===== config.mk =====
export PLATFORM = ihp-sg13g2
export DESIGN_NAME = aes_ctr_xor_join
export DESIGN_NICKNAME = d
export VERILOG_FILES = /design/src/rtl/aes_ctr_xor_join_pkg.sv /design/src/rtl/aes_ctr_xor_join_skid_fifo2.sv /design/src/rtl/aes_ctr_xor_join.sv
export SDC_FILE = /design/constraint.sdc
export NUM_CORES = 1
export LEC_CHECK = 0
export ABC_AREA = 1
export BUFFER_PORTS_ARGS = -buffer_cell sg13g2_buf_2
export CAP_MARGIN = 20
export CORE_MARGIN = 20
export CORE_UTILIZATION = 54
export CTS_CLUSTER_DIAMETER = 80
export DETAILED_ROUTE_END_ITERATION = 10
export PLACE_DENSITY = 0.82
export SKIP_LAST_GASP = 1
export SLEW_MARGIN = 20
export SYNTH_ARGS = -nofsm -noshare
export SYNTH_HDL_FRONTEND = slang
export SYNTH_SLANG_ARGS = --single-unit

===== constraint.sdc =====
create_clock -name clk -period 1.87 [get_ports clk]
set_clock_uncertainty 0.15 [all_clocks]
set_input_delay 0.0935 -clock clk [delete_from_list [all_inputs] [get_ports clk]]
set_output_delay 0.0935 -clock clk [all_outputs]
set_load 0.05 [all_outputs]

===== src/rtl/aes_ctr_xor_join_pkg.sv =====
// Shared widths, FIFO occupancy encoding and tkeep helpers for the AES-CTR datapath join.
package aes_ctr_xor_join_pkg;

    localparam int unsigned DATA_W_DEF = 128;
    localparam int unsigned KEEP_W_DEF = DATA_W_DEF / 8;
    localparam int unsigned CNT_W_DEF  = 16;
    // Helpers work on a fixed maximum width; callers zero-extend and truncate.
    localparam int unsigned MAX_KEEP_W = 64;

    typedef enum logic [1:0] {
        OCC_EMPTY = 2'd0,
        OCC_ONE   = 2'd1,
        OCC_FULL  = 2'd2
    } occ_e;

    function automatic logic [MAX_KEEP_W*8-1:0] keep_to_mask(input logic [MAX_KEEP_W-1:0] keep);
        logic [MAX_KEEP_W*8-1:0] mask;
        mask = '0;
        for (int unsigned i = 0; i < MAX_KEEP_W; i++) begin
            mask[8*i +: 8] = {8{keep[i]}};
        end
        return mask;
    endfunction

    // True when keep is a non-empty run of ones starting at bit 0.
    function automatic logic keep_is_prefix(input logic [MAX_KEEP_W-1:0] keep);
        logic [MAX_KEEP_W-1:0] one;
        one = {{(MAX_KEEP_W-1){1'b0}}, 1'b1};
        return (keep != '0) && ((keep & (keep + one)) == '0);
    endfunction

endpackage


===== src/rtl/aes_ctr_xor_join_skid_fifo2.sv =====
// Two-entry valid/ready buffer; the head register drives the output and holds its value when empty.
module axis_skid_fifo2
    import aes_ctr_xor_join_pkg::*;
#(
    parameter int unsigned W = 145
) (
    input  logic         clk,
    input  logic         rst_n,
    input  logic [W-1:0] in_data,
    input  logic         in_valid,
    output logic         in_ready,
    output logic [W-1:0] out_data,
    output logic         out_valid,
    input  logic         out_ready,
    output occ_e         occ
);

    logic [W-1:0] head_q;
    logic [W-1:0] tail_q;
    occ_e         occ_q;
    logic         push;
    logic         pop;

    assign in_ready  = (occ_q != OCC_FULL);
    assign out_valid = (occ_q != OCC_EMPTY);
    assign out_data  = head_q;
    assign occ       = occ_q;
    assign push      = in_valid & in_ready;
    assign pop       = out_valid & out_ready;

    always_ff @(posedge clk or negedge rst_n) begin
        if (!rst_n) begin
            head_q <= '0;
            tail_q <= '0;
            occ_q  <= OCC_EMPTY;
        end else begin
            case (occ_q)
                OCC_EMPTY: begin
                    if (push) begin
                        head_q <= in_data;
                        occ_q  <= OCC_ONE;
                    end
                end
                OCC_ONE: begin
                    case ({push, pop})
                        2'b11: head_q <= in_data;
                        2'b10: begin
                            tail_q <= in_data;
                            occ_q  <= OCC_FULL;
                        end
                        2'b01: occ_q <= OCC_EMPTY;
                        default: ;
                    endcase
                end
                OCC_FULL: begin
                    if (pop) begin
                        head_q <= tail_q;
                        occ_q  <= OCC_ONE;
                    end
                end
                default: occ_q <= OCC_EMPTY;
            endcase
        end
    end

endmodule


===== src/rtl/aes_ctr_xor_join.sv =====
// AES-CTR join: pairs plaintext with keystream, XORs and byte-masks, buffers the result,
// counts beats per packet and flags malformed tkeep.
module aes_ctr_xor_join
    import aes_ctr_xor_join_pkg::*;
#(
    parameter int unsigned DATA_W = DATA_W_DEF,
    parameter int unsigned KEEP_W = DATA_W / 8,
    parameter int unsigned CNT_W  = CNT_W_DEF
) (
    input  logic              clk,
    input  logic              rst_n,
    input  logic [DATA_W-1:0] s_tdata,
    input  logic [KEEP_W-1:0] s_tkeep,
    input  logic              s_tlast,
    input  logic              s_tvalid,
    output logic              s_tready,
    input  logic [DATA_W-1:0] ks_data,
    input  logic              ks_valid,
    output logic              ks_ready,
    output logic [DATA_W-1:0] out_data,
    output logic [KEEP_W-1:0] out_keep,
    output logic              out_last,
    output logic              out_valid,
    input  logic              out_ready,
    output logic [CNT_W-1:0]  beat_cnt,
    output logic              keep_err,
    input  logic              err_clr
);

    localparam int unsigned FW = DATA_W + KEEP_W + 1;

    logic                  space_q;
    logic                  space_d;
    logic                  join_fire;
    logic                  fifo_in_ready;
    logic                  pop;
    logic                  bad_keep;
    logic [MAX_KEEP_W-1:0] keep_ext;
    logic [DATA_W-1:0]     byte_mask;
    logic [DATA_W-1:0]     cipher;
    logic [FW-1:0]         fifo_in;
    logic [FW-1:0]         fifo_out;
    occ_e                  occ;

    assign s_tready  = ks_valid & space_q;
    assign ks_ready  = s_tvalid & space_q;
    assign join_fire = s_tvalid & ks_valid & space_q & fifo_in_ready;
    assign pop       = out_valid & out_ready;

    always_comb begin
        keep_ext               = '0;
        keep_ext[KEEP_W-1:0]   = s_tkeep;
        byte_mask              = DATA_W'(keep_to_mask(keep_ext));
        cipher                 = (s_tdata ^ ks_data) & byte_mask;
        bad_keep               = (s_tkeep == '0)
                               || (!s_tlast && (s_tkeep != '1))
                               || (s_tlast && !keep_is_prefix(keep_ext));
    end

    // space is registered from next-cycle occupancy so it never lags a fill.
    always_comb begin
        case (occ)
            OCC_FULL: space_d = pop;
            OCC_ONE:  space_d = !(join_fire && !pop);
            default:  space_d = 1'b1;
        endcase
    end

    always_ff @(posedge clk or negedge rst_n) begin
        if (!rst_n) begin
            space_q <= 1'b0;
        end else begin
            space_q <= space_d;
        end
    end

    assign fifo_in = {cipher, s_tkeep, s_tlast};

    axis_skid_fifo2 #(
        .W (FW)
    ) u_fifo (
        .clk       (clk),
        .rst_n     (rst_n),
        .in_data   (fifo_in),
        .in_valid  (join_fire),
        .in_ready  (fifo_in_ready),
        .out_data  (fifo_out),
        .out_valid (out_valid),
        .out_ready (out_ready),
        .occ       (occ)
    );

    assign out_data = fifo_out[FW-1 -: DATA_W];
    assign out_keep = fifo_out[KEEP_W:1];
    assign out_last = fifo_out[0];

    always_ff @(posedge clk or negedge rst_n) begin
        if (!rst_n) begin
            beat_cnt <= '0;
        end else if (pop) begin
            if (out_last) begin
                beat_cnt <= '0;
            end else if (beat_cnt != '1) begin
                beat_cnt <= beat_cnt + CNT_W'(1);
            end
        end
    end

    always_ff @(posedge clk or negedge rst_n) begin
        if (!rst_n) begin
            keep_err <= 1'b0;
        end else if (join_fire && bad_keep) begin
            keep_err <= 1'b1;
        end else if (err_clr) begin
            keep_err <= 1'b0;
        end
    end

endmodule

===== ihp-sg13g2_excerpts/config.mk =====
# Some lines of ihp-sg13g2/config.mk
# A value set with ?= is a default, which the design's own settings replace.
export DONT_USE_CELLS += \
sg13g2_lgcp_1 \
sg13g2_sighold \
sg13g2_slgcp_1 \
sg13g2_dfrbp_2
export IO_PLACER_V ?= Metal2
export IO_PLACER_H ?= Metal3
export CORE_MARGIN ?= 17.5
export PLACE_DENSITY ?= 0.65
export MIN_ROUTING_LAYER    ?= Metal2
export MAX_ROUTING_LAYER    ?= Metal5

===== ihp-sg13g2_excerpts/tech.lef =====
# Some lines of ihp-sg13g2/lef/sg13g2_tech.lef
LAYER Metal2
  TYPE ROUTING ;
  DIRECTION VERTICAL ;
  PITCH 0.48 ;
  WIDTH 0.20 ;
END Metal2
LAYER Metal3
  TYPE ROUTING ;
  DIRECTION HORIZONTAL ;
  PITCH 0.42 ;
  WIDTH 0.20 ;
END Metal3
LAYER Metal4
  TYPE ROUTING ;
  DIRECTION VERTICAL ;
  PITCH 0.48 ;
  WIDTH 0.20 ;
END Metal4
LAYER Metal5
  TYPE ROUTING ;
  DIRECTION HORIZONTAL ;
  PITCH 0.42 ;
  WIDTH 0.20 ;
END Metal5
# Some lines of ihp-sg13g2/lef/sg13g2_stdcell.lef
SITE CoreSite
  CLASS CORE ;
  SIZE 0.48 BY 3.78 ;
END CoreSite

===== ihp-sg13g2_excerpts/setRC.tcl =====
# Some lines of ihp-sg13g2/setRC.tcl
# kohm/um and pF/um, for estimates until the routed wires are extracted.
set_layer_rc -layer Metal2 -resistance 2.53519E-03 -capacitance 1.69121E-04
set_layer_rc -layer Metal3 -resistance 1.54329E-03 -capacitance 1.82832E-04
set_layer_rc -layer Metal4 -resistance 6.31424E-04 -capacitance 1.66454E-04
set_layer_rc -layer Metal5 -resistance 6.84051E-04 -capacitance 8.57431E-05
set_wire_rc -signal -resistance 2.07259E-03 -capacitance 1.73072E-04
set_wire_rc -clock -resistance 2.48603E-03 -capacitance 1.44812E-04

===== ihp-sg13g2_excerpts/cells.lib =====
/* Parts of the Liberty data used for synthesis and timing (excerpt, values as in the source). It
   holds, for a selection of cell families, the type with the most instances after synthesis (run
   1). Some cells of the worst setup path after layout (run 1) are included. Some of that path's
   arcs have their delay table, in full. Other cells, attributes and tables are omitted. */
/* ihp-sg13g2/lib/sg13g2_stdcell_typ_1p20V_25C.lib */
library (sg13g2_stdcell_typ_1p20V_25C) {
  delay_model : table_lookup;
  capacitive_load_unit (1,pf);
  leakage_power_unit : "1pW";
  time_unit : "1ns";
  voltage_unit : "1V";
  input_threshold_pct_fall : 50;
  input_threshold_pct_rise : 50;
  nom_temperature : 25;
  nom_voltage : 1.2;
  output_threshold_pct_fall : 50;
  output_threshold_pct_rise : 50;
  slew_lower_threshold_pct_fall : 20;
  slew_lower_threshold_pct_rise : 20;
  slew_upper_threshold_pct_fall : 80;
  slew_upper_threshold_pct_rise : 80;
  operating_conditions (sg13g2_stdcell_typ_1p20V_25C) {
    process : 1;
    temperature : 25;
    voltage : 1.2;
  }
  lu_table_template (TIMING_DELAY_7x7ds1) {
    variable_1 : input_net_transition;
    variable_2 : total_output_net_capacitance;
  }
  cell (sg13g2_a21oi_1) {
    area : 9.072;
    cell_leakage_power : 114.477;
    pin (Y) {
      direction : "output";
      function : "!((A1*A2)+B1)";
      max_capacitance : 0.3;
    }
    pin (A1) {
      direction : "input";
      capacitance : 0.00301392;
    }
    pin (A2) {
      direction : "input";
      capacitance : 0.00304949;
    }
    pin (B1) {
      direction : "input";
      capacitance : 0.00287829;
    }
  }
  cell (sg13g2_buf_2) {
    area : 9.072;
    pin (X) {
      direction : "output";
      function : "A";
      max_capacitance : 0.6;
      timing () {
        related_pin : "A";
        timing_sense : positive_unate;
        timing_type : combinational;
        cell_fall (TIMING_DELAY_7x7ds1) {
          index_1 ("0.0186, 0.0966, 0.174, 0.3294, 0.6408, 1.263, 2.5074");
          index_2 ("0.001, 0.0468, 0.078, 0.1296, 0.216, 0.36, 0.6");
          values ( \
            "0.0610477, 0.122568, 0.157706, 0.215185, 0.311077, 0.470558, 0.736255", \
            "0.0973287, 0.160149, 0.195372, 0.252816, 0.348678, 0.508213, 0.773823", \
            "0.121182, 0.185907, 0.221283, 0.278717, 0.374545, 0.533945, 0.799671", \
            "0.154834, 0.224317, 0.259635, 0.317004, 0.4127, 0.572011, 0.837483", \
            "0.200369, 0.278554, 0.314848, 0.371552, 0.466412, 0.625818, 0.890958", \
            "0.25536, 0.348347, 0.386094, 0.442896, 0.537948, 0.696205, 0.961124", \
            "0.323575, 0.436744, 0.478766, 0.539276, 0.635419, 0.794093, 1.05872" \
          );
        }
      }
    }
    pin (A) {
      direction : "input";
      capacitance : 0.00261926;
    }
  }
  cell (sg13g2_dfrbpq_1) {
    area : 48.9888;
    cell_leakage_power : 510.516;
    pin (Q) {
      direction : "output";
      function : "IQ";
      max_capacitance : 0.3;
    }
    pin (CLK) {
      direction : "input";
      capacitance : 0.00276968;
    }
    pin (D) {
      direction : "input";
      capacitance : 0.00141962;
    }
    pin (RESET_B) {
      direction : "input";
      capacitance : 0.00508666;
    }
    ff (IQ,IQN) {
      clear : "RESET_B'";
      clocked_on : "CLK";
      next_state : "D";
    }
  }
  cell (sg13g2_dfrbpq_2) {
    area : 50.8032;
    pin (Q) {
      direction : "output";
      function : "IQ";
      max_capacitance : 0.6;
      timing () {
        related_pin : "CLK";
        timing_sense : non_unate;
        timing_type : rising_edge;
        cell_rise (TIMING_DELAY_7x7ds1) {
          index_1 ("0.0186, 0.0966, 0.174, 0.3294, 0.6408, 1.263, 2.5074");
          index_2 ("0.001, 0.0468, 0.078, 0.1296, 0.216, 0.36, 0.6");
          values ( \
            "0.167479, 0.239245, 0.282804, 0.354412, 0.474129, 0.673521, 1.006", \
            "0.205028, 0.276785, 0.320311, 0.392013, 0.511729, 0.711206, 1.04357", \
            "0.230715, 0.302456, 0.345941, 0.417511, 0.537241, 0.736556, 1.0695", \
            "0.269105, 0.340814, 0.384362, 0.455974, 0.575667, 0.774967, 1.10725", \
            "0.3243, 0.396061, 0.439583, 0.511148, 0.630938, 0.830225, 1.16242", \
            "0.400433, 0.47233, 0.515871, 0.587529, 0.707205, 0.906748, 1.23883", \
            "0.502744, 0.575123, 0.618683, 0.690349, 0.810033, 1.00941, 1.34157" \
          );
        }
      }
    }
    pin (CLK) {
      direction : "input";
      capacitance : 0.00277906;
    }
    pin (D) {
      direction : "input";
      capacitance : 0.00142328;
    }
    pin (RESET_B) {
      direction : "input";
      capacitance : 0.00513072;
    }
    ff (IQ,IQN) {
      clear : "RESET_B'";
      clocked_on : "CLK";
      next_state : "D";
    }
  }
  cell (sg13g2_inv_1) {
    area : 5.4432;
    cell_leakage_power : 63.0032;
    pin (Y) {
      direction : "output";
      function : "!(A)";
      max_capacitance : 0.3;
    }
    pin (A) {
      direction : "input";
      capacitance : 0.00286745;
    }
  }
  cell (sg13g2_nor2_1) {
    area : 7.2576;
    cell_leakage_power : 82.9235;
    pin (Y) {
      direction : "output";
      function : "!(A+B)";
      max_capacitance : 0.3;
    }
    pin (A) {
      direction : "input";
      capacitance : 0.00304068;
    }
    pin (B) {
      direction : "input";
      capacitance : 0.00291906;
    }
  }
}

; ---- Word level (Yosys, flattened, before mapping)
; Cells that the tools add are included.
[op_classes]
addsub = 2
eq_ne = 12
muxes = 13
bitwise = 10
n_reduce_logical = 23
[op_table]
columns = operator, count
row1 = two-way mux 145 bit, 3
row2 = case mux 145 bit (3 select lines), 1
row3 = AND 128 bit, 1
row4 = XOR 128 bit, 1
row5 = zero test 64 bit, 1
row6 = two-way mux 16 bit, 2
row7 = "inequality test 16 bit, second input constant", 2
row8 = "adder 16 x 1 -> 17 bit, second input constant", 1
row9 = AND 16 x 17 -> 17 bit, 1
row10 = "adder 16 x 1 -> 16 bit, second input constant", 1
row11 = zero test 16 bit, 1
row12 = nonzero test 16 bit, 1
row13 = AND 1 bit, 7
row14 = "== test 2 bit, second input constant", 3
row15 = "inequality test 2 bit, second input constant", 3
row16 = case mux 2 bit (3 select lines), 1
row17 = nonzero test 2 bit, 3
row18 = logical AND 1 bit, 5
row19 = "== test 2 x 1 -> 1 bit, second input constant", 2
row20 = zero test 1 bit, 4
row21 = two-way mux 2 bit, 2
row22 = case mux 2 bit (2 select lines), 1
row23 = AND reduction 2 bit, 2
row24 = AND reduction 4 bit, 1
row25 = other kinds (8), 10
[totals]
regBits = 310
in_bits = 279
out_inout_bits = 165
elab_cells = 66

; ---- Longest topological paths before layout
; Gate-level depths: netlist (run 1).
[depth]
depth_word = 9
depth_mapped = 12
depth_no_buf = 11

; ---- Cells and area by module
; A second synthesis (run 1) with hierarchy kept.
[hier_totals]
cells_unflattened = 2288
hier_area_um2 = 30971.8
[by_module_without_submodules]
columns = module, n_inst, cells_per_inst, area_each_um2, seq_area_each_um2
row1 = axis_skid_fifo2, 1, 1714, 25379.8, 14304.7
row2 = aes_ctr_xor_join, 1, 574, 5591.9, 881.8

; ---- Worst setup path before layout (run 1)
; OpenSTA, ideal clock, no wires.
[synth_timing]
kind = register to register
from = register beat_cnt[0]
to = register beat_cnt[9]
setup_time_ps = 119
t_arrival_ps = 1601
required_ps = 1601
setup_slack_ps = 1
stages_incl_launch_ff = 13
path_buffers = 2
period_less_slack_ps = 1869
path_cell_list = dfrbpq_1 nand2_2 nor3_2 nand4_1 nor3_2 nand4_1 nor3_2 nand3_1 buf_4 nand2_2 buf_16 nand2_2 nand2_2
[synth_between]
elab_chain_len = 3
word_cells_on_any_way = 6
cone_classes = add/sub (1) / eq/ne (1) / mux (2) / reduce/logical (2)
[synth_rtl]
columns = element, line_no
row1 = "start, declared", aes_ctr_xor_join.sv:25  ; output logic [CNT_W-1:0] beat_cnt,
row2 = "start signal, assigned", aes_ctr_xor_join.sv:104  ; beat_cnt <= beat_cnt + CNT_W'(1);
row3 = adder 16 x 1 -> 16 bit or inequality test 16 bit (tied branches), "aes_ctr_xor_join.sv:104, aes_ctr_xor_join.sv:103"
row4 = two-way mux 16 bit or nonzero test 2 bit (tied branches), -
row5 = two-way mux 16 bit or AND reduction 2 bit (tied branches), -
; Several ways; a longest one is shown, not always the timed one. The select of a mux whose other input is x is not followed.
; A chain may end at the register's enable or synchronous reset.

; ---- Final worst setup path (run 1)
[layout_timing]
from = register beat_cnt[1]
to = register beat_cnt[11]
; The elaborated chain is that of the path after synthesis.

; ---- Use of the excerpt's cells after synthesis (run 1)
[synth_cells_by_type]
columns = cell_type, count, area_um2
row1 = a21oi_1, 519, 4708.4
row2 = nor2_1, 519, 3766.7
row3 = dfrbpq_1, 310, 15186.5
row4 = inv_1, 143, 778.4
row5 = types not in the excerpt (20), 450, 4162.2
row6 = total, 1941, 28602.2

; ---- Worst setup path after layout (run 1), arc by arc
; With extracted wires. A load is pins plus wire; the timer also models wire resistance, so a delay can differ from the table's value at that load.
[layout_launch]
kind = register to register
launch_clock_arrival_ns = 0.3033
[layout_path_arcs]
columns = cell_type, arc, edge_in_out, input_wire_delay_ns, input_slew_ns, load_pF, arc_delay_ns
row1 = dfrbpq_2, CLK->Q, rise->rise, 0.0000, 0.0284, 0.0130, 0.1910
row2 = nand2_2, B->Y, rise->fall, 0.0001, 0.0400, 0.0161, 0.0740
row3 = nor3_2, B->Y, fall->rise, 0.0002, 0.0612, 0.0236, 0.1799
row4 = nand4_1, A->Y, rise->fall, 0.0006, 0.1774, 0.0049, 0.1376
row5 = buf_2, A->X, fall->fall, 0.0000, 0.1117, 0.0171, 0.1240
row6 = nor3_2, B->Y, fall->rise, 0.0003, 0.0404, 0.0119, 0.1207
row7 = nand4_1, A->Y, rise->fall, 0.0001, 0.1086, 0.0143, 0.1982
row8 = nor3_2, B->Y, fall->rise, 0.0002, 0.1942, 0.0121, 0.1606
row9 = nand3_1, A->Y, rise->fall, 0.0001, 0.1239, 0.0078, 0.1223
row10 = buf_4, A->X, fall->fall, 0.0001, 0.0998, 0.0228, 0.1161
row11 = nand2_2, A->Y, fall->rise, 0.0004, 0.0336, 0.0195, 0.0526
row12 = buf_8, A->X, rise->rise, 0.0001, 0.0558, 0.0554, 0.0945
row13 = nand2_2, A->Y, rise->fall, 0.0022, 0.0409, 0.0122, 0.0598
row14 = nand2_2, A->Y, fall->rise, 0.0002, 0.0639, 0.0102, 0.0473
[layout_capture]
t_arrival_ns = 1.9867
required_ns = 1.9123
setup_slack_ns = -0.0744

==> results of run 1 <==
[critical path: cells and delay by family, from the launching register on]
kind / cells / cell delay [ps]
simple gates: 10 / 1150
buf+inv: 3 / 330
flops: 1 / 190
[sequential cells by signal (all words and copies together) (netlist names)]
name             cells
beat_cnt            16
keep_err             1
space_q              1
u_fifo.occ           2
u_fifo.out_data    145
u_fifo.tail_q      145
[path summary, 6_finish.rpt]
kind,start,end,slack [ps]
max in group asynchronous,rst_n,u_fifo.out_data[106]$_DFFE_PN0P_,930
hold reg to reg,u_fifo.tail_q[8]$_DFFE_PN0P_,u_fifo.tail_q[8]$_DFFE_PN0P_,140
hold / removal,s_tdata[87],u_fifo.out_data[104]$_DFFE_PN0P_,30
setup / recovery,beat_cnt[1]$_DFFE_PN0P_,beat_cnt[11]$_DFFE_PN0P_,-70
min in group asynchronous,rst_n,u_fifo.tail_q[102]$_DFFE_PN0P_,140
setup reg to reg,beat_cnt[1]$_DFFE_PN0P_,beat_cnt[11]$_DFFE_PN0P_,-70
[cell type report]
type | instances | area, um^2
flip-flops and latches | 310 | 15200
repair buffers | 1117 | 12800
multi-input cells | 1373 | 11800
fillers | 1710 | 9510
clock buffers | 49 | 2030
inverters | 144 | 791
clock inverters | 2 | 10.9
[cell families (layout without fill, tap and decap cells)]
logic type             count (synthesis)  after routing
AND/OR/NAND/NOR                      803            803
XOR/XNOR                               1              1
buffers and inverters                258           1312
multiplexers                          25             25
flip-flops                           310            310
AO/OA/AOI/OAI                        544            544
[routing by layer]
metal   GRT usage [%]  vias up  routed length, um
Metal1              -     8699                  -
Metal2           45.0     9312              49400
Metal3           20.8     1574              34800
Metal4           4.09       23              13100
Metal5              0        -                150
[synthesized netlist by cell type (all sizes together)]
cell type	n	area share (%)
nand4	6	0.23
nand3	19	0.60
mux2	25	1.6
nor2	519	13
nand3b	1	0.044
and2	2	0.063
o21ai	23	0.73
inv	144	2.7
nand2b	2	0.063
a21oi	519	16
xnor2	1	0.051
a221oi	1	0.051
a22oi	1	0.038
buf	114	3.1
dfrbpq	310	53
nand2	73	2.1
nor3	21	0.77
nor2b	157	5.0
nor4	3	0.11
[through the flow]
stage	util [%]	setup TNS (ps)	std cells	area (um^2)
after floorplan	-	0	1941	28600
after global placement	64.5	0	2514	33600
after detailed placement	64.5	0	2514	33600
after CTS	81.3	0	2979	42400
after global routing	81.8	-1270	2995	42600
final	81.8	-841	2995	42600
[power groups by stage]
stage,logic (mW),registers [mW],clock network [mW]
global placement,7.37,14.0,0
floorplan,2.42,16.4,0
CTS,8.18,14.0,5.35
global route,9.21,14.4,5.65
finish,8.71,14.2,5.47
detailed placement,7.56,14.1,0
[timing repair]
action                                 in CTS  in global routing
hold buffers                              412                  0
setup endpoints to repair                   3                 17
gates resized for setup                     0                 28
pin swaps                                   1                  6
setup buffers                               2                 16
endpoints found under the hold margin     267                  0
==> impl_metrics.env, run 1 <==
export IMPL_combPwrFrac_pct=30.7
export IMPL_vias=19600
export IMPL_synthSimpleGateAreaFrac_pct=22.2
export IMPL_initial_utilization_pct=54.9
export IMPL_taps=0
export IMPL_ff2ff_path_depth=13
export IMPL_cts_buffers=48
export IMPL_row_count=60
export IMPL_worstPathArrival_ps=1990
export IMPL_num_antenna_cells=0
export IMPL_die_area_mm2=0.0730
export IMPL_ys_ff_latch=310
export IMPL_wl_per_cell_um=32.5
export IMPL_syn_area_mm2=0.0286
export IMPL_mostFrequentLayoutCells="nor2_1, a21oi_1, buf_2"
export IMPL_crit_chain="nand2_2 > nor3_2 > nand4_1 > buf_2 > nor3_2 > nand4_1 > nor3_2 > nand3_1 > buf_4 > nand2_2 > buf_8 > nand2_2 > nand2_2"
export IMPL_avgSynthCellArea_um2=14.7
export IMPL_cts_root_to_sink_buffers=3
export IMPL_cpPeakStageDelay_ps=200
export IMPL_drt_pre_antenna_iters=5
export IMPL_clk_latency_ps=310
export IMPL_dp_worst_setup_slack_ps=2.71
export IMPL_tightest_slew_ps=283
export IMPL_antenna_found_initial=0
export IMPL_final_layout_size_suffix_gt1_share_pct=18.8
export IMPL_hold_viol_final=0
export IMPL_path_clk_slew_ps=30
export IMPL_p_clk_share_pct=19.3
export IMPL_track_usage_pct=16.7
export IMPL_switching_power_mw=8.92
export IMPL_hold_depth=5
export IMPL_h_tree_depth=3
export IMPL_relSlewSlack_pct=88.7
export IMPL_post_layout_total_power_mw=28.4
export IMPL_drv_cap=0
export IMPL_violations="negative setup slack"
export IMPL_cts_tree="built"
export IMPL_slew_viol_final=0
export IMPL_worstSetupStartpointType="register"
export IMPL_drv_fanout=0
export IMPL_fin_nets=3273
export IMPL_period_minus_slack_ps=1940
export IMPL_clkSinkCount=310
export IMPL_synth_xor_area_share_pct=0.0507
export IMPL_synth_compound_area_share_pct=17.3
export IMPL_fmax_ghz=0.514
export IMPL_syn_nets=2220
export IMPL_switching_share_pct=31.4
export IMPL_leakage_nw=1060
export IMPL_crit_top_cell="nand2_2"
export IMPL_root_buffer="buf_8"
export IMPL_intPower_mw=19.5
export IMPL_grt_max_degree=9
export IMPL_wl_um=97500
export IMPL_ys_warnings_count=1
export IMPL_setup_violations=15
export IMPL_ios=444
export IMPL_synthMuxAreaShare_pct=1.59
export IMPL_endpoint_kind="register"
export IMPL_routabilityCongestion=0.609
export IMPL_drtAntennaViolNets=0
export IMPL_rsz0062_at_grt="true"
export IMPL_synth_comb_area_leader="simple AND/OR/NAND/NOR gates"
export IMPL_seq_area_frac_synth_pct=53.1
export IMPL_area_delta_synth_final_pct=49.0
export IMPL_grt_pass1_vias=18300
export IMPL_grt_pass1_wl_um=140000
export IMPL_status="finished, violations left"
export IMPL_overflow=0
export IMPL_whs_ps=25.6
export IMPL_fin_crit_sh_pct=104
export IMPL_via_per_inst=6.55
export IMPL_hp_class="in2reg"
export IMPL_drt_iter0_drc=1560
export IMPL_vdd_drop_max_mv=15.4
export IMPL_hpwl_um=56100
export IMPL_port_buffer_count=443
export IMPL_crit_required_ps=1910
export IMPL_dieWidth_um=270
export IMPL_synthDistinctLibCells=24
export IMPL_core_mm2=0.0521
export IMPL_p_seq_share_pct=50.1
export IMPL_pwr_density_cell_mw_per_mm2=666
export IMPL_finalWorstSetupSlack_ps=-74.3
export IMPL_worstSetupPathType="reg2reg"
export IMPL_path_max_fanout=7
export IMPL_slowest_stage="nand4_1"
export IMPL_synthCells=1941
export IMPL_drc_errors=0
export IMPL_die_h_um=270
Power figures use the tool's default switching activity.
==> run 2, diff against run 1 <==
--- a/config.mk
+++ b/config.mk
@@ -9,10 +9,10 @@
 export BUFFER_PORTS_ARGS = -buffer_cell sg13g2_buf_2
 export CAP_MARGIN = 20
 export CORE_MARGIN = 20
-export CORE_UTILIZATION = 54
+export CORE_UTILIZATION = 49
 export CTS_CLUSTER_DIAMETER = 80
 export DETAILED_ROUTE_END_ITERATION = 10
-export PLACE_DENSITY = 0.82
+export PLACE_DENSITY_LB_ADDON = 0.08
 export SKIP_LAST_GASP = 1
 export SLEW_MARGIN = 20
 export SYNTH_ARGS = -nofsm -noshare
==> constraint.sdc (replaced) <==
create_clock -name clk -period 1.6 [get_ports clk]
set_clock_uncertainty 0.15 [all_clocks]
set_input_delay 0.16 -clock clk [delete_from_list [all_inputs] [get_ports clk]]
set_output_delay 0.16 -clock clk [all_outputs]
set_load 0.05 [all_outputs]
==> run 2 against run 1 <==
The run still ends with negative setup slack unresolved; total power rose by 12%; utilization is 15 points lower; final area fell by 10%; clock power up 14%; sequential share of layout area up 4.0 points; combinational power grew 5.2%.
==> impl_metrics.env, run 2 (synthesized netlist as in run 1, its figures left out) <==
export IMPL_post_dp_cell_area_mm2=0.0340
export IMPL_path_clk_slew_ps=20
export IMPL_grt_pass1_wl_um=106000
export IMPL_setup_violations=5
export IMPL_crit_required_ps=1640
export IMPL_wl_per_cell_um=25.4
export IMPL_metal4_length_um=1550
export IMPL_mostFrequentLayoutCells="nor2_1, a21oi_1, buf_2"
export IMPL_die_area_mm2=0.0793
export IMPL_worstSetupPathType="reg2reg"
export IMPL_fin_crit_sh_pct=101
export IMPL_dieWidth_um=282
export IMPL_port_buffer_count=443
export IMPL_finalSetupTns_ps=-30.5
export IMPL_rsz0062_at_grt="true"
export IMPL_finalNonFillerCells=2725
export IMPL_pwr_density_cell_mw_per_mm2=828
export IMPL_slew_viol_final=0
export IMPL_row_count=63
export IMPL_ios=444
export IMPL_vdd_drop_max_mv=12.9
export IMPL_post_layout_total_power_mw=31.8
export IMPL_metal3_length_um=31000
export IMPL_track_usage_pct=11.2
export IMPL_grt_max_degree=9
export IMPL_drc_errors=0
export IMPL_root_buffer="buf_8"
export IMPL_clkSinkCount=310
export IMPL_antenna_found_initial=0
export IMPL_tightest_slew_ps=306
export IMPL_final_layout_size_suffix_gt1_share_pct=21.9
export IMPL_grt_pass1_vias=15700
export IMPL_hp_class="in2reg"
export IMPL_slowest_stage="dfrbpq_2"
export IMPL_hpwl_um=54300
export IMPL_finalCoreUtilization_pct=66.7
export IMPL_finalWorstSetupSlack_ps=-12.0
export IMPL_post_route_cell_area_mm2=0.0384
export IMPL_wl_um=69100
export IMPL_period_minus_slack_ps=1610
export IMPL_path_max_fanout=3
export IMPL_worstSetupStartpointType="register"
export IMPL_hold_viol_final=0
export IMPL_h_tree_depth=3
export IMPL_drv_cap=0
export IMPL_overflow=0
export IMPL_clk_latency_ps=300
export IMPL_initial_utilization_pct=49.7
export IMPL_taps=0
export IMPL_num_antenna_cells=0
export IMPL_cts_root_to_sink_buffers=3
export IMPL_routabilityCongestion=0.613
export IMPL_worstPathArrival_ps=1650
export IMPL_crit_chain="nand2_2 > nor3_2 > nand4_1 > buf_2 > nor3_2 > buf_2 > nand3_1 > nor3_2 > buf_2 > nand2_1 > nand2b_1 > nor2b_1 > nand2_1 > nand2_1"
export IMPL_dp_worst_setup_slack_ps=-33.2
export IMPL_die_h_um=282
export IMPL_whs_ps=22.2
export IMPL_endpoint_kind="register"
export IMPL_via_per_inst=5.60
export IMPL_cpPeakStageDelay_ps=180
export IMPL_drv_fanout=0
export IMPL_leakage_nw=1480
export IMPL_fmax_ghz=0.620
export IMPL_fin_nets=3004
export IMPL_drt_pre_antenna_iters=5
export IMPL_wl_metal2_um=36600
export IMPL_area_delta_synth_final_pct=34.2
export IMPL_cts_buffers=48
export IMPL_dp_cells=2531
export IMPL_drtAntennaViolNets=0
export IMPL_relSlewSlack_pct=87.8
export IMPL_violations="negative setup slack"
export IMPL_drt_iter0_drc=680
export IMPL_status="finished, violations left"
export IMPL_cts_tree="built"
export IMPL_core_mm2=0.0575
export IMPL_vias=15300
## run 2: final cells by class
class | count | area (um^2)
Timing Repair Buffer | 848 | 8600
Clock inverter | 1 | 7.26
Fill cell | 2865 | 19100
Multi-Input combinational cell | 1373 | 11800
Inverter | 144 | 787
Clock buffer | 49 | 2030
Sequential cell | 310 | 15200
## run 2: final timing paths
check                                                from  cells past startpoint                               end  slack, ps
min reg2reg                u_fifo.tail_q[135]$_DFFE_PN0P_                      2    u_fifo.tail_q[135]$_DFFE_PN0P_        140
max                               beat_cnt[1]$_DFFE_PN0P_                     14          beat_cnt[14]$_DFFE_PN0P_        -10
max in group asynchronous                           rst_n                      4  u_fifo.out_data[136]$_DFFE_PN0P_        680
min in group asynchronous                           rst_n                      2    u_fifo.out_data[1]$_DFFE_PN0P_         90
max reg2reg                       beat_cnt[1]$_DFFE_PN0P_                     14          beat_cnt[14]$_DFFE_PN0P_        -10
min                                           ks_data[11]                      5     u_fifo.tail_q[28]$_DFFE_PN0P_         20
## run 2: report_power, final
group | switching, mW | internal, mW
sequential | 1.07 | 15.3
combinational | 6.10 | 3.06
clock | 2.20 | 4.04
total | 9.37 | 22.4
## run 2: repair_timing
item	in CTS	in global routing
hold buffers	136	2
gates resized for setup	3	9
hold endpoints to repair	83	2
pin swaps	2	5
setup buffers	4	2
cloned	0	0
endpoints found under the setup margin	12	39
## run 2: critical path, delay by kind of cell, from the launching register on
| family | cells | cell delay, ps |
|---|---|---|
| AND/OR/NAND/NOR | 11 | 860 |
| buffers and inverters | 3 | 310 |
| flip-flops | 1 | 180 |
## run 2: metal layers
layer,share of wire [%],GRT usage [%],vias to the layer above
Metal1,-,-,8132
Metal2,53,27.5,6898
Metal3,45,18.0,227
Metal4,2.2,0.141,0
Metal5,0,0,-
==> run 3, diff against run 2 <==
--- a/config.mk
+++ b/config.mk
@@ -5,7 +5,6 @@
 export SDC_FILE = /design/constraint.sdc
 export NUM_CORES = 1
 export LEC_CHECK = 0
-export ABC_AREA = 1
 export BUFFER_PORTS_ARGS = -buffer_cell sg13g2_buf_2
 export CAP_MARGIN = 20
 export CORE_MARGIN = 20
==> run 3 against run 2 <==
The flow now finishes without violations; total power shrank 17%; synthesized cell count shrank 12%; sequential power shrank 13%; maximum frequency grew 4.4%; non-clock buffer count grew 138; first-iteration DRC count grew 2.2%; worst hold slack gained 2.5 ps; setup slack gained 68 ps; clock power is essentially flat; largest power group unchanged.
==> impl_metrics.env, run 3 <==
export IMPL_status="finished clean"
export IMPL_port_buffer_count=443
export IMPL_dp_worst_setup_slack_ps=-90.6
export IMPL_track_usage_pct=11.6
export IMPL_hp_class="in2reg"
export IMPL_fmax_ghz=0.647
export IMPL_period_minus_slack_ps=1540
export IMPL_worstSetupPathType="in2reg"
export IMPL_core_mm2=0.0562
export IMPL_post_dp_cell_area_mm2=0.0329
export IMPL_hold_viol_final=0
export IMPL_area_delta_synth_final_pct=39.2
export IMPL_final_layout_size_suffix_gt1_share_pct=21.2
export IMPL_vdd_drop_max_mv=9.00
export IMPL_ys_warnings_count=1
export IMPL_synth_comb_area_leader="simple AND/OR/NAND/NOR gates"
export IMPL_worstSetupStartpointType="primary input"
export IMPL_layout_commonest_cell="buf_2"
export IMPL_worstPathArrival_ps=1580
export IMPL_syn_area_mm2=0.0283
export IMPL_path_clk_slew_ps=30
export IMPL_r2r_start="space_q$_DFF_PN0_"
export IMPL_routabilityCongestion=0.590
export IMPL_drtAntennaViolNets=0
export IMPL_hpwl_um=52600
export IMPL_dp_cells=2281
export IMPL_vias=14800
export IMPL_cts_root_to_sink_buffers=3
export IMPL_cts_buffers=48
export IMPL_finalCoreUtilization_pct=70.0
export IMPL_antenna_found_initial=0
export IMPL_synth_most_common_cell="nand2_1"
export IMPL_synth_compound_area_share_pct=14.8
export IMPL_ys_ff_latch=310
export IMPL_synthMuxAreaShare_pct=1.03
export IMPL_via_per_inst=5.69
export IMPL_synth_commonest_cells="nand2_1, dfrbpq_1, o21ai_1"
export IMPL_synth_area_leaders="dfrbpq_1, nand2_1, o21ai_1, xor2_1, a21oi_1"
export IMPL_fin_nets=2883
export IMPL_die_area_mm2=0.0786
export IMPL_synthSimpleGateAreaFrac_pct=17.5
export IMPL_synth_flop_cell="dfrbpq_1"
export IMPL_cts_tree="built"
export IMPL_fin_crit_sh_pct=96.5
export IMPL_wl_metal2_um=38300
export IMPL_finalWorstSetupSlack_ps=55.6
export IMPL_drt_pre_antenna_iters=5
export IMPL_wl_um=71400
export IMPL_post_route_cell_area_mm2=0.0394
export IMPL_num_antenna_cells=0
export IMPL_synth_top_area_share_pct=53.7
export IMPL_row_count=62
export IMPL_relSlewSlack_pct=87.8
export IMPL_ios=444
export IMPL_h_tree_depth=3
export IMPL_avgSynthCellArea_um2=16.6
export IMPL_setup_violations=0
export IMPL_mostFrequentLayoutCells="buf_2, nand2_1, dfrbpq_1"
export IMPL_synth_xor_area_share_pct=6.57
export IMPL_synthCells=1700
export IMPL_wl_per_cell_um=27.4
export IMPL_crit_required_ps=1630
export IMPL_finalNonFillerCells=2605
export IMPL_endpoint_kind="register"
export IMPL_syn_nets=1979
export IMPL_initial_utilization_pct=50.3
export IMPL_drv_cap=0
export IMPL_grt_pass1_vias=15300
export IMPL_clk_latency_ps=300
export IMPL_overflow=0
export IMPL_drv_fanout=0
export IMPL_hold_path_startpoint="s_tdata[73]"
export IMPL_synthDistinctLibCells=29
export IMPL_rsz0062_at_grt="false"
export IMPL_drt_iter0_drc=695
export IMPL_seq_area_frac_synth_pct=53.7
export IMPL_nFillCells=2528
export IMPL_die_h_um=280
export IMPL_taps=0
export IMPL_clkSinkCount=310
export IMPL_regArea_mm2=0.0152
export IMPL_grt_pass1_wl_um=107000
export IMPL_root_buffer="buf_8"
export IMPL_dieWidth_um=280
export IMPL_yosys_area_top_type="dfrbpq_1"
export IMPL_multi_input_area_mm2=0.0113
export IMPL_metal3_length_um=31000
export IMPL_grt_max_degree=9
export IMPL_tightest_slew_ps=306
export IMPL_path_max_fanout=2
export IMPL_critPathLaunch="ks_data[119]"
export IMPL_leakage_nw=1400
export IMPL_metal4_length_um=2120
export IMPL_pwr_density_cell_mw_per_mm2=665
export IMPL_drc_errors=0
export IMPL_slew_viol_final=0
## run 3: area by class of cell
type,instances,share of cell area (%)
sequential,310,38.6
multi-input combinational,1247,28.7
timing repair buffer,986,27.5
clock buffer,49,5.14
inverter,11,0.152
clock inverter,2,0.0276
## run 3: kinds of logic (layout without fill, tap and decap cells)
logic type,count (synthesis),count (layout)
AO/OA/AOI/OAI,457,457
XOR/XNOR,128,128
buffers and inverters,143,1048
flip-flops,310,310
multiplexers,16,16
AND/OR/NAND/NOR,646,646
## run 3: metal layers
| metal | GRT usage (%) | part of all wire (%) |
|---|---|---|
| Metal5 | 0 | 0.0056 |
| Metal4 | 0.483 | 3.0 |
| Metal3 | 18.1 | 43 |
| Metal2 | 29.0 | 54 |
## run 3: stage by stage
step	total power [mW]	setup TNS, ps	hold WS, ps
after floorplan	17.5	0	107
after global placement	19.3	0	121
after CTS	26.2	0	0.0301
after detailed placement	19.4	-1090	126
final	26.2	0	24.7
after global routing	27.1	0	11.2
## run 3: report_power, final
part | internal [mW] | switching, mW
sequential | 13.4 | 0.801
clock | 4.04 | 2.18
combinational | 2.21 | 3.57
## run 3: worst paths after layout
kind	endpoint	slack, ps	depth (start not counted)
max in group asynchronous	u_fifo.out_data[86]$_DFFE_PN0P_	750	4
max	u_fifo.tail_q[136]$_DFFE_PN0P_	60	7
max reg2reg	u_fifo.out_data[85]$_DFFE_PN0P_	100	10
min in group asynchronous	u_fifo.out_data[117]$_DFFE_PN0P_	130	3
min	u_fifo.tail_q[90]$_DFFE_PN0P_	20	4
min reg2reg	u_fifo.out_data[3]$_DFFE_PN0P_	130	2
## run 3: worst max-delay path, stage by stage
cell,delay [ps]
dlygate4sd3_1,350
buf_2,80
xor2_1,90
dlygate4sd3_1,370
nand2_1,60
dlygate4sd3_1,390
o21ai_1,70
## run 3: repair_timing
action | in CTS | in global routing
hold endpoints to repair | 161 | 0
setup endpoints to repair | 21 | 34
pin swaps | 1 | 1
resized for setup | 0 | 4
hold buffers | 274 | 0
gates cloned | 0 | 0
setup buffers | 1 | 2
